===== config.mk =====
export PLATFORM = ihp-sg13g2
export DESIGN_NAME = mem_arbiter
export DESIGN_NICKNAME = d
export VERILOG_FILES = /design/src/rtl/mem_pkg.sv /design/src/rtl/mem_arbiter.sv
export SDC_FILE = /design/constraint.sdc
export NUM_CORES = 1
export LEC_CHECK = 0
export ABC_CLOCK_PERIOD_IN_PS = 2700
export BUFFER_PORTS_ARGS = -buffer_cell sg13g2_buf_2
export CAP_MARGIN = 40
export CELL_PAD_IN_SITES_DETAIL_PLACEMENT = 1
export CELL_PAD_IN_SITES_GLOBAL_PLACEMENT = 1
export CORE_MARGIN = 20
export CORE_UTILIZATION = 45
export DETAILED_ROUTE_END_ITERATION = 7
export GPL_ROUTABILITY_DRIVEN = 0
export GPL_TIMING_DRIVEN = 0
export PLACE_DENSITY = 0.89
export SLEW_MARGIN = 20
export SYNTH_ARGS = -nofsm -noshare
export SYNTH_HDL_FRONTEND = slang
export SYNTH_SLANG_ARGS = --single-unit

===== constraint.sdc =====
create_clock -name clk -period 2.7 [get_ports clk]
set_clock_uncertainty 0.2 [all_clocks]
set_input_delay 0.405 -clock clk [delete_from_list [all_inputs] [get_ports clk]]
set_output_delay 0.405 -clock clk [all_outputs]
set_load 0.01 [all_outputs]

===== src/rtl/mem_pkg.sv =====
// Shared definitions for the main-memory arbiter: line geometry,
// arbiter FSM states and requester identifiers.
package mem_pkg;

  localparam int unsigned ADDR_W = 26;
  localparam int unsigned LINE_W = 128;

  typedef enum logic [1:0] {
    IDLE = 2'd0,
    BUSY = 2'd1,
    RESP = 2'd2
  } arb_state_t;

  typedef enum logic {
    REQ_IC = 1'b0,
    REQ_DC = 1'b1
  } req_id_t;

endpackage


===== src/rtl/mem_arbiter.sv =====
// Round-robin arbiter and latency sequencer in front of the single-port
// line-wide main memory. Grants icache refills and dcache refill/write-back
// requests, emulates a fixed memory latency and returns a one-cycle ready
// pulse with the line to the winning requester. Every output is a register
// loaded from the next-state values, so no request input reaches an output
// combinationally.
module mem_arbiter #(
  parameter int unsigned ADDR_W      = mem_pkg::ADDR_W,
  parameter int unsigned LINE_W      = mem_pkg::LINE_W,
  parameter int unsigned MEM_LATENCY = 4
) (
  input  logic              clk,
  input  logic              reset,
  input  logic              ic_req,
  input  logic [ADDR_W-1:0] ic_addr,
  output logic              ic_ready,
  output logic [LINE_W-1:0] ic_rdata,
  input  logic              dc_req,
  input  logic              dc_we,
  input  logic [ADDR_W-1:0] dc_addr,
  input  logic [LINE_W-1:0] dc_wdata,
  output logic              dc_ready,
  output logic [LINE_W-1:0] dc_rdata,
  output logic [ADDR_W-1:0] mem_addr,
  output logic [ADDR_W-1:0] mem_waddr,
  output logic [LINE_W-1:0] mem_wdata,
  output logic              mem_we,
  input  logic [LINE_W-1:0] mem_rdata
);

  import mem_pkg::*;

  // Counter load value: the last BUSY cycle is the one with cnt == 0.
  localparam logic [3:0] CNT_LOAD = 4'(MEM_LATENCY - 1);

  // Transaction state
  arb_state_t        state_r,      state_s;
  logic [3:0]        cnt_r,        cnt_s;
  req_id_t           last_grant_r, last_grant_s;
  req_id_t           id_r,         id_s;
  logic [ADDR_W-1:0] addr_r,       addr_s;
  logic              we_r,         we_s;
  logic [LINE_W-1:0] wdata_r,      wdata_s;
  logic [LINE_W-1:0] resp_r,       resp_s;

  // Next values of the registered outputs
  logic              grant_dc_s;
  logic              busy_nx_s;
  logic [ADDR_W-1:0] mem_addr_s;
  logic [LINE_W-1:0] mem_wdata_s;
  logic              mem_we_s;
  logic              ic_ready_s;
  logic              dc_ready_s;
  logic [LINE_W-1:0] ic_rdata_s;
  logic [LINE_W-1:0] dc_rdata_s;

  // Output registers
  logic [ADDR_W-1:0] mem_addr_r;
  logic [ADDR_W-1:0] mem_waddr_r;
  logic [LINE_W-1:0] mem_wdata_r;
  logic              mem_we_r;
  logic              ic_ready_r;
  logic              dc_ready_r;
  logic [LINE_W-1:0] ic_rdata_r;
  logic [LINE_W-1:0] dc_rdata_r;

  // Round-robin pick: DC wins when alone, or on a tie when IC had the last grant.
  assign grant_dc_s = dc_req && (!ic_req || (last_grant_r == REQ_IC));

  // FSM next-state, request latching and response capture.
  always_comb begin
    state_s      = state_r;
    cnt_s        = cnt_r;
    last_grant_s = last_grant_r;
    id_s         = id_r;
    addr_s       = addr_r;
    we_s         = we_r;
    wdata_s      = wdata_r;
    resp_s       = resp_r;
    case (state_r)
      IDLE: begin
        if (ic_req || dc_req) begin
          state_s      = BUSY;
          cnt_s        = CNT_LOAD;
          last_grant_s = grant_dc_s ? REQ_DC : REQ_IC;
          id_s         = grant_dc_s ? REQ_DC : REQ_IC;
          addr_s       = grant_dc_s ? dc_addr : ic_addr;
          we_s         = grant_dc_s ? dc_we : 1'b0;
          wdata_s      = grant_dc_s ? dc_wdata : {LINE_W{1'b0}};
        end else begin
          state_s = IDLE;
        end
      end
      BUSY: begin
        if (cnt_r == 4'd0) begin
          state_s = RESP;
          resp_s  = we_r ? {LINE_W{1'b0}} : mem_rdata;
        end else begin
          cnt_s = cnt_r - 4'd1;
        end
      end
      RESP: begin
        state_s = IDLE;
      end
      default: begin
        state_s = IDLE;
      end
    endcase
  end

  // Output decode from the next state and next latched values only.
  always_comb begin
    busy_nx_s   = (state_s == BUSY);
    mem_addr_s  = busy_nx_s ? addr_s : {ADDR_W{1'b0}};
    mem_wdata_s = busy_nx_s ? wdata_s : {LINE_W{1'b0}};
    mem_we_s    = busy_nx_s && (cnt_s == 4'd0) && we_s;
    ic_ready_s  = (state_s == RESP) && (id_s == REQ_IC);
    dc_ready_s  = (state_s == RESP) && (id_s == REQ_DC);
    ic_rdata_s  = ic_ready_s ? resp_s : {LINE_W{1'b0}};
    dc_rdata_s  = dc_ready_s ? resp_s : {LINE_W{1'b0}};
  end

  // State, latched request and output registers; reset drops any transaction.
  always_ff @(posedge clk) begin
    if (reset) begin
      state_r      <= IDLE;
      cnt_r        <= 4'd0;
      last_grant_r <= REQ_DC;
      id_r         <= REQ_IC;
      addr_r       <= {ADDR_W{1'b0}};
      we_r         <= 1'b0;
      wdata_r      <= {LINE_W{1'b0}};
      resp_r       <= {LINE_W{1'b0}};
      mem_addr_r   <= {ADDR_W{1'b0}};
      mem_waddr_r  <= {ADDR_W{1'b0}};
      mem_wdata_r  <= {LINE_W{1'b0}};
      mem_we_r     <= 1'b0;
      ic_ready_r   <= 1'b0;
      dc_ready_r   <= 1'b0;
      ic_rdata_r   <= {LINE_W{1'b0}};
      dc_rdata_r   <= {LINE_W{1'b0}};
    end else begin
      state_r      <= state_s;
      cnt_r        <= cnt_s;
      last_grant_r <= last_grant_s;
      id_r         <= id_s;
      addr_r       <= addr_s;
      we_r         <= we_s;
      wdata_r      <= wdata_s;
      resp_r       <= resp_s;
      mem_addr_r   <= mem_addr_s;
      mem_waddr_r  <= mem_addr_s;
      mem_wdata_r  <= mem_wdata_s;
      mem_we_r     <= mem_we_s;
      ic_ready_r   <= ic_ready_s;
      dc_ready_r   <= dc_ready_s;
      ic_rdata_r   <= ic_rdata_s;
      dc_rdata_r   <= dc_rdata_s;
    end
  end

  assign mem_addr  = mem_addr_r;
  assign mem_waddr = mem_waddr_r;
  assign mem_wdata = mem_wdata_r;
  assign mem_we    = mem_we_r;
  assign ic_ready  = ic_ready_r;
  assign dc_ready  = dc_ready_r;
  assign ic_rdata  = ic_rdata_r;
  assign dc_rdata  = dc_rdata_r;

endmodule


==> flow_summary.json, run 1 <==
{
  "hold_start": "mem_rdata[124]",
  "core_sq_mm": 0.0969,
  "first_iter_violations": 1778,
  "grt_setup_unrepaired": "false",
  "synthFlopType": "dfrbpq_1",
  "start_util": 0.455,
  "critPathMaxStageDelay_ns": 0.39,
  "wl_metal3_um": 75500,
  "grt_use_total": 0.167,
  "hold_violations": 0,
  "avgSynthCellArea_sq_um": 21.6,
  "drt_pass1_iterations": 4,
  "setup_viol": 0,
  "pin_count": 752,
  "multi_input_area_sq_mm": 0.0116,
  "dr_total_vias": 22000,
  "fp-row-count": 82,
  "worstSetupPathType": "reg -> reg",
  "worstRegToRegCells": 12,
  "grt_pass1_vias": 22400,
  "final_nets": 3954,
  "finalCriticalPeriod_ns": 2.49,
  "rrSetupSlack_ns": 0.21,
  "start_kind": "flip-flop",
  "layout.area.seq_sq_mm": 0.0282,
  "yosysWarnings": 1,
  "p_per_area_mw_per_mm2": 377,
  "worst_pin_slew_ns": 0.516,
  "clkTransAtPathRegs_ns": 0.02,
  "grt_pass1_wl_um": 225000,
  "die_width_um": 353,
  "crit_arrival_ns": 2.49,
  "holdWs_ns": 0.0585,
  "violations": "fanout limit",
  "nFillCells": 5917,
  "clkSinkCount": 576,
  "htreeDepth": 4,
  "yosys.cell_types.count": 31,
  "wl_metal4_um": 9670,
  "grt_max_degree": 17,
  "path_buf_inv": 8,
  "max_freq_mhz": 401,
  "netlist_area_sq_mm": 0.0441,
  "path_delay_family": "buffers and inverters",
  "cts_buffers": 89,
  "viasPerCell": 6.04,
  "area_growth_pct": 38.2,
  "final_layout_size_suffix_gt1_frac": 0.337,
  "r2r-end": "ic_rdata[55]",
  "layout_commonest_cell": "buf_2",
  "hold_class": "in -> reg",
  "synth_cells": 2036,
  "taps": 0,
  "finalCritPeriodShare": 0.923,
  "status": "finished with violations",
  "clockBufferDepth": 3,
  "dp_hpwl_um": 117000,
  "crit_path_top_delay_cell": "buf_1",
  "ant_nets": 0,
  "p_leak_nw": 2300,
  "worst_hold_path.endpoint": "dc_rdata[124]",
  "synth_seq_cells": 576,
  "place.port_buffers": 748,
  "cts_tree": "built",
  "cts_setup_buffers": 0,
  "crit_path_end_kind": "flip-flop",
  "fin_tns_setup_ns": 0,
  "peakVddDrop_mv": 17.2,
  "overflow": 0,
  "worstPathMaxFanout": 8,
  "r2r-start": "state_r[0]",
  "die_y_um": 353,
  "grt_antenna_before_repair": 0,
  "diodes": 0,
  "drv_fanout": 1,
  "dieArea_sq_mm": 0.125,
  "yosysSeqAreaShare": 0.640,
  "drv_slew": 0,
  "hold_depth": 3,
  "cts_hold_buf": 11,
  "detail_route.wl_per_cell_um": 45.1,
  "crit_chain": "buf_8 > or2_1 > buf_4 > buf_1 > nor3_2 > a21o_1 > buf_2 > buf_8 > buf_1 > buf_8 > buf_1 > nor3_2",
  "cp.depth": 12,
  "post_cts_resized": 0,
  "clock_latency_ns": 0.34,
  "slew_headroom": 0.794,
  "root_buffer": "buf_16",
  "wl_metal2_um": 77600,
  "drc": 0,
  "worst_ep_required_time_ns": 2.70,
  "finalPower_w": 0.0230,
  "layout_common_cells": "buf_2 (801), dfrbpq_1 (576), tiehi (576)",
  "wl_um": 164000,
  "maxCapViolations": 0
}
==> metrics by stage <==
stage,std cells,util,instance area [sq um],worst slack [ns]
global route,3647,0.629,60900,0.0827
floorplan,2611,-,48200,1.21
global placement,3359,0.568,55000,0.806
CTS,3647,0.629,60900,0.235
finish,3647,0.629,60900,0.209
detailed placement,3539,0.582,56300,0.0664
==> cell usage after synthesis (3+ instances only) <==
cell type    n  area share
buf_16       4      0.0041
nor3_2     211       0.078
nand4_1    129       0.032
buf_2       53       0.011
or2_1        3     0.00062
a221oi_1    53       0.017
a21oi_1      5      0.0010
buf_4       28      0.0092
dfrbpq_1   576        0.64
nor3_1      47      0.0097
inv_1      157       0.019
nand2_1    129       0.021
buf_1       64       0.011
buf_8       79       0.042
nor2b_1    131       0.027
o21ai_1    159       0.033
and2_1     183       0.038
nor2_1       7      0.0012
==> power breakdown <==
| part | total [W] | internal (W) | switching, W |
|---|---|---|---|
| Combinational | 0.00268 | 0.00105 | 0.00163 |
| Clock | 0.00804 | 0.00522 | 0.00282 |
| Sequential | 0.0122 | 0.0121 | 0.000126 |
==> per-layer routing <==
metal | vias to the layer above | part of all wire | track usage
Metal1 | 9874 | - | -
Metal3 | 1146 | 0.46 | 0.271
Metal4 | 49 | 0.059 | 0.0122
Metal5 | - | 0.0096 | 0.00517
Metal2 | 11000 | 0.47 | 0.391
==> kinds of logic after synthesis <==
logic type / synth area share
and+or+nand+nor: 0.211
DFF: 0.640
buffers and inverters: 0.0968
AOI/OAI and AO/OA: 0.0518
other: 0.000165
==> worst reg2reg max path, stage delays in order, from the launching register on <==
cell,delay [ns]
dfrbpq_1,0.19
buf_8,0.09
or2_1,0.11
buf_4,0.07
buf_1,0.17
nor3_2,0.18
a21o_1,0.13
buf_2,0.10
buf_8,0.09
buf_1,0.39
buf_8,0.19
buf_1,0.29
nor3_2,0.16
==> how the worst max path moves through the flow <==
stage	start	to	slack, ns
6_report	state_r[0]	ic_rdata[55]	0.21
5_1_grt	state_r[0]	ic_rdata[55]	0.08
4_1_cts	state_r[0]	ic_rdata[55]	0.24
3_5_place_dp	ic_req	dc_rdata[102]	0.07
3_3_place_gp	ic_req	dc_rdata[12]	0.81
2_1_floorplan	dc_req	wdata_r[107]	1.21
==> state kept, by name, indices dropped and copies added, names as in the netlist <==
name          cells
state_r           2
id_r              1
dc_rdata        128
cnt_r             4
ic_ready          1
wdata_r         128
ic_rdata        128
dc_ready          1
we_r              1
mem_wdata       128
mem_we            1
last_grant_r      1
addr_r           26
mem_waddr        26
==> layout make-up <==
cell class                      instances  share of cell area
Sequential cell                       576               0.463
Multi-Input combinational cell       1072               0.190
Clock buffer                           97              0.0722
Inverter                              159              0.0143
Timing Repair Buffer                  939               0.136
Buffer                                228              0.0558
Tie cell                              576              0.0686
No activity file was read; power rests on OpenSTA's default activity.
==> inputs of run 2 (changes only) <==
--- a/config.mk
+++ b/config.mk
@@ -11,11 +11,11 @@
 export CELL_PAD_IN_SITES_DETAIL_PLACEMENT = 1
 export CELL_PAD_IN_SITES_GLOBAL_PLACEMENT = 1
 export CORE_MARGIN = 20
-export CORE_UTILIZATION = 45
+export CORE_UTILIZATION = 30
 export DETAILED_ROUTE_END_ITERATION = 7
 export GPL_ROUTABILITY_DRIVEN = 0
 export GPL_TIMING_DRIVEN = 0
-export PLACE_DENSITY = 0.89
+export PLACE_DENSITY = 0.63
 export SLEW_MARGIN = 20
 export SYNTH_ARGS = -nofsm -noshare
 export SYNTH_HDL_FRONTEND = slang
==> flow_summary.json, run 2 (synthesized netlist as in run 1, its figures left out) <==
{
  "status": "finished with violations",
  "violations": "fanout limit",
  "overflow": 0,
  "fin_tns_setup_ns": 0,
  "taps": 0,
  "crit_path_end_kind": "flip-flop",
  "grt_pass1_vias": 20400,
  "drt_pass1_iterations": 4,
  "hold_class": "in -> reg",
  "peakVddDrop_mv": 5.73,
  "max_freq_mhz": 456,
  "die_width_um": 423,
  "finalCriticalPeriod_ns": 2.19,
  "start_kind": "flip-flop",
  "top_usage_layer": "Metal2",
  "setup_viol": 0,
  "finalCritPeriodShare": 0.813,
  "dieArea_sq_mm": 0.179,
  "clkSinkCount": 576,
  "pin_count": 752,
  "layout_commonest_cell": "buf_2",
  "grt_antenna_before_repair": 3,
  "worst_ep_required_time_ns": 2.71,
  "worst_pin_slew_ns": 0.598,
  "detail_route.wl_per_cell_um": 36.5,
  "layout_common_cells": "buf_2 (801), dfrbpq_1 (576), tiehi (576)",
  "grt_max_degree": 17,
  "drv_slew": 0,
  "final_nets": 4093,
  "nFillCells": 9728,
  "crit_arrival_ns": 2.21,
  "p_leak_nw": 5220,
  "cts_setup_buffers": 0,
  "die_y_um": 423,
  "finalPower_w": 0.0228,
  "gr-usage-metal3": 0.164,
  "dr_total_vias": 19200,
  "slew_headroom": 0.761,
  "grt_use_total": 0.0959,
  "fp-row-count": 100,
  "hold_violations": 0,
  "grt_util_metal2": 0.224,
  "htreeDepth": 4,
  "worstPathMaxFanout": 8,
  "clockBufferDepth": 3,
  "cts_buffers": 89,
  "viasPerCell": 5.06,
  "wl_um": 138000,
  "core_sq_mm": 0.145,
  "maxCapViolations": 0,
  "final_layout_size_suffix_gt1_frac": 0.324,
  "cts_tree": "built",
  "grt_setup_unrepaired": "false",
  "grt_pass1_wl_um": 185000,
  "metal4_usage": 0.00121,
  "clock_latency_ns": 0.35,
  "worstSetupPathType": "reg -> reg",
  "ant_nets": 0,
  "drv_fanout": 2,
  "place.port_buffers": 748,
  "area_growth_pct": 43.4,
  "first_iter_violations": 824,
  "clkTransAtPathRegs_ns": 0.03,
  "start_util": 0.304,
  "drc": 0,
  "p_per_area_mw_per_mm2": 361,
  "root_buffer": "buf_16",
  "dp_hpwl_um": 113000
}
[run 2: cell types whose count changed in the layout (fill, tap and decap cells not counted)]
cell	delta
antennanp	+1
dlygate4sd3_1	+139
[run 2: worst paths after layout]
path                       start             to  slack, ns  cells after the start
setup / recovery      state_r[0]  dc_rdata[115]       0.51                     11
hold / removal    mem_rdata[120]  dc_rdata[120]       0.07                      3
setup reg to reg      state_r[0]  dc_rdata[115]       0.51                     11
hold reg to reg       addr_r[21]     addr_r[21]       0.11                      2
[run 2: worst max-delay path: stages (launching register included)]
cell      delay, ns
dfrbpq_1       0.18
buf_8          0.08
nor2_2         0.07
buf_8          0.10
nand2_1        0.08
a21oi_1        0.13
buf_4          0.16
buf_16         0.09
buf_1          0.38
buf_4          0.24
buf_1          0.25
nor3_2         0.11
[run 2: final cells by class]
| type | count | area, sq um | share of cell area |
|---|---|---|---|
| tie | 576 | 4180 | 0.0662 |
| sequential | 576 | 28200 | 0.447 |
| timing repair buffer | 1078 | 10500 | 0.167 |
| buffer | 228 | 3400 | 0.0537 |
| multi-input combinational | 1072 | 11600 | 0.183 |
| clock buffer | 97 | 4400 | 0.0696 |
| inverter | 159 | 869 | 0.0138 |
| antenna | 1 | 5.44 | 0.0000861 |
[run 2: metrics by stage]
step	utilization	cells	worst slack [ns]	cell area, sq um	hold slack (ns)
final	0.436	3787	0.505	63200	0.0709
after floorplan	-	2611	1.21	48200	0.0804
after CTS	0.428	3714	0.361	62000	0.00000644
after detailed placement	0.389	3539	0.180	56300	0.105
after global placement	0.380	3359	0.791	55000	0.0988
after global routing	0.436	3786	0.326	63200	0.000645
[run 2: repair_timing]
| item | 4_1_cts | 5_1_grt |
|---|---|---|
| hold buffers | 78 | 72 |
| gates resized for setup | 0 | 0 |
| endpoints found under the hold margin | 127 | 133 |
[run 2: report_power, final]
part           switching, W  internal [W]
Combinational       0.00150       0.00116
Sequential        0.0000913        0.0121
Clock               0.00271       0.00521
[run 2: layer usage]
layer	vias up	routed length [um]	part of all wire
Metal4	4	1770	0.013
Metal2	8803	71300	0.51
Metal1	10200	-	-
Metal5	-	55	0.00040
Metal3	211	65300	0.47
==> inputs of run 3 (changes only) <==
--- a/config.mk
+++ b/config.mk
@@ -5,7 +5,8 @@
 export SDC_FILE = /design/constraint.sdc
 export NUM_CORES = 1
 export LEC_CHECK = 0
-export ABC_CLOCK_PERIOD_IN_PS = 2700
+export ABC_AREA = 1
+export ABC_CLOCK_PERIOD_IN_PS = 2240
 export BUFFER_PORTS_ARGS = -buffer_cell sg13g2_buf_2
 export CAP_MARGIN = 40
 export CELL_PAD_IN_SITES_DETAIL_PLACEMENT = 1
@@ -15,7 +16,7 @@
 export DETAILED_ROUTE_END_ITERATION = 7
 export GPL_ROUTABILITY_DRIVEN = 0
 export GPL_TIMING_DRIVEN = 0
-export PLACE_DENSITY = 0.63
+export PLACE_DENSITY = 0.62
 export SLEW_MARGIN = 20
 export SYNTH_ARGS = -nofsm -noshare
 export SYNTH_HDL_FRONTEND = slang
==> constraint.sdc (replaced) <==
create_clock -name clk -period 2.24 [get_ports clk]
set_clock_uncertainty 0.2 [all_clocks]
set_input_delay 0.336 -clock clk [delete_from_list [all_inputs] [get_ports clk]]
set_output_delay 0.336 -clock clk [all_outputs]
set_load 0.01 [all_outputs]
==> flow_summary.json, run 3 <==
{
  "layout_common_cells": "buf_2 (813), dfrbpq_1 (704), tiehi (704)",
  "final_core_util": 0.451,
  "dp_hpwl_um": 113000,
  "peakVddDrop_mv": 8.67,
  "p_leak_nw": 5420,
  "ys_top_cells_by_count": "dfrbpq_1 (704), nor2_1 (563), a21oi_1 (180)",
  "slew_headroom": 0.862,
  "synth_seq_cells": 704,
  "yosysSeqAreaShare": 0.735,
  "clkTransAtPathRegs_ns": 0.02,
  "yosys.cell_types.count": 23,
  "synth_area_leader_cell": "dfrbpq_1",
  "ant_nets": 0,
  "worstSetupPathType": "reg -> reg",
  "worstPathMaxFanout": 8,
  "cts_tree": "built",
  "clock_latency_ns": 0.35,
  "maxCapViolations": 0,
  "detail_route.wl_per_cell_um": 34.0,
  "final_cells": 4097,
  "synth_comb_area_leader": "simple AND/OR/NAND/NOR gates",
  "critPathMaxStageDelay_ns": 0.31,
  "grt_setup_unrepaired": "false",
  "overflow": 0,
  "synth_cells": 2115,
  "grt_pass1_vias": 21500,
  "dieArea_sq_mm": 0.190,
  "die_y_um": 436,
  "area_growth_pct": 48.0,
  "worstRegToRegCells": 11,
  "dr_total_vias": 19600,
  "synthFlopType": "dfrbpq_1",
  "crit_path_top_delay_cell": "buf_1",
  "cp.depth": 11,
  "start_util": 0.305,
  "final_nets": 4404,
  "first_iter_violations": 779,
  "clkSinkCount": 704,
  "synth_xor_area_frac": 0.000619,
  "htreeDepth": 4,
  "cts_buffers": 105,
  "dpl_cell_area_sq_mm": 0.0599,
  "crit_arrival_ns": 2.06,
  "synthSimpleGateAreaFrac": 0.159,
  "p_per_area_mw_per_mm2": 452,
  "grt_antenna_before_repair": 1,
  "netlist_area_sq_mm": 0.0469,
  "final_layout_size_suffix_gt1_frac": 0.262,
  "worst_pin_slew_ns": 0.346,
  "highest_layer": "Metal5",
  "finalCriticalPeriod_ns": 2.05,
  "drv_fanout": 1,
  "place.port_buffers": 750,
  "layout_commonest_cell": "buf_2",
  "avgSynthCellArea_sq_um": 22.2,
  "grt_use_total": 0.0931,
  "hold_violations": 0,
  "synth_mux_area_frac": 0,
  "violations": "fanout limit",
  "wl_metal4_um": 1520,
  "drc": 0,
  "finalCritPeriodShare": 0.914,
  "fin_area_sq_mm": 0.0694,
  "viasPerCell": 4.78,
  "setup_viol": 0,
  "worst_ep_required_time_ns": 2.26,
  "synth_area_leaders": "dfrbpq_1 (74%), nor2_1 (8.7%), a21oi_1 (3.5%), a22oi_1 (3.0%), nor2b_2 (2.4%)",
  "fp-row-count": 103,
  "netlist.area_leader.share": 0.735,
  "clockBufferDepth": 3,
  "path_delay_family": "buffers and inverters",
  "drt_pass1_iterations": 4,
  "drv_slew": 0,
  "wl_um": 139000,
  "wl_metal2_um": 77500,
  "max_freq_mhz": 489,
  "die_width_um": 436,
  "crit_chain": "nor2_2 > nand3_1 > buf_1 > nand2_1 > nand2_1 > nand2_1 > buf_2 > buf_1 > buf_2 > buf_1 > nor2_1",
  "wl_metal3_um": 60000,
  "synth-compound-area-share": 0.0663,
  "fin_tns_setup_ns": 0,
  "diodes": 0,
  "hold_class": "in -> reg",
  "status": "finished with violations",
  "taps": 0,
  "synth_most_common_cell": "dfrbpq_1",
  "pin_count": 752,
  "path_buf_inv": 5,
  "hold_depth": 5,
  "placedCellCount": 3713,
  "grt_pass1_wl_um": 192000,
  "crit_path_end_kind": "flip-flop",
  "grt_max_degree": 17,
  "yosysWarnings": 1,
  "root_buffer": "buf_16",
  "core_sq_mm": 0.154,
  "nFillCells": 10100,
  "start_kind": "flip-flop"
}
run 3: cell types whose count changed after synthesis, sizes merged, moves of 130 or more:
cell,change
nor2,+569
nor3,-258
a21oi,+178
o21ai,-158
inv,-147
a22oi,+130
run 3: cells by family after synthesis:
logic type,Yosys count
XOR/XNOR,2
AO/OA/AOI/OAI,315
buffers and inverters,183
flip-flops,704
AND/OR/NAND/NOR,910
other,1
run 3: final cells by class:
type	instances	area (sq um)	share of cell area
inverters	12	72.6	0.00105
clock buffers	113	5130	0.0738
plain buffers	171	1760	0.0253
tie cells	704	5110	0.0736
repair buffers	1166	12300	0.177
flip-flops and latches	704	34500	0.497
multi-input cells	1227	10600	0.153
run 3: path summary, 6_finish.rpt:
path                from            end  slack [ns]
max             cnt_r[0]  mem_wdata[14]        0.19
min                dc_we           we_r        0.07
max reg2reg     cnt_r[0]  mem_wdata[14]        0.19
min reg2reg  resp_r[120]  ic_rdata[120]        0.11
run 3: worst reg2reg max path, stage delays in order (launching register included):
cell	delay, ns
dfrbpq_1	0.21
nor2_2	0.10
nand3_1	0.18
buf_1	0.11
nand2_1	0.03
nand2_1	0.09
nand2_1	0.06
buf_2	0.14
buf_1	0.31
buf_2	0.19
buf_1	0.21
nor2_1	0.09
run 3: power by group:
group,internal (W),total (W),switching [W]
registers,0.0177,0.0178,0.000111
clock network,0.00732,0.0111,0.00380
logic,0.00103,0.00245,0.00142
total,0.0260,0.0314,0.00533
run 3: repair_timing:
| action | 4_1_cts | 5_1_grt |
|---|---|---|
| hold buffers | 265 | 2 |
| setup buffers | 0 | 4 |
| endpoints found under the hold margin | 569 | 2 |
| setup endpoints to repair | 183 | 122 |
| gates resized for setup | 9 | 6 |
| pin swaps | 0 | 2 |
run 3: layer usage:
| metal | vias up | global-route usage |
|---|---|---|
| Metal3 | 151 | 0.146 |
| Metal1 | 10700 | - |
| Metal5 | - | 0 |
| Metal2 | 8775 | 0.235 |
| Metal4 | 2 | 0.000374 |
run 3: through the flow:
step                worst slack, ns  hold WS, ns  power, W
floorplan                     0.757       0.0889    0.0190
global placement              0.134       0.0998    0.0199
detailed placement           -0.580        0.105    0.0201
CTS                          0.0161     0.000135    0.0315
global route                 0.0212      0.00543    0.0323
finish                        0.194       0.0741    0.0314
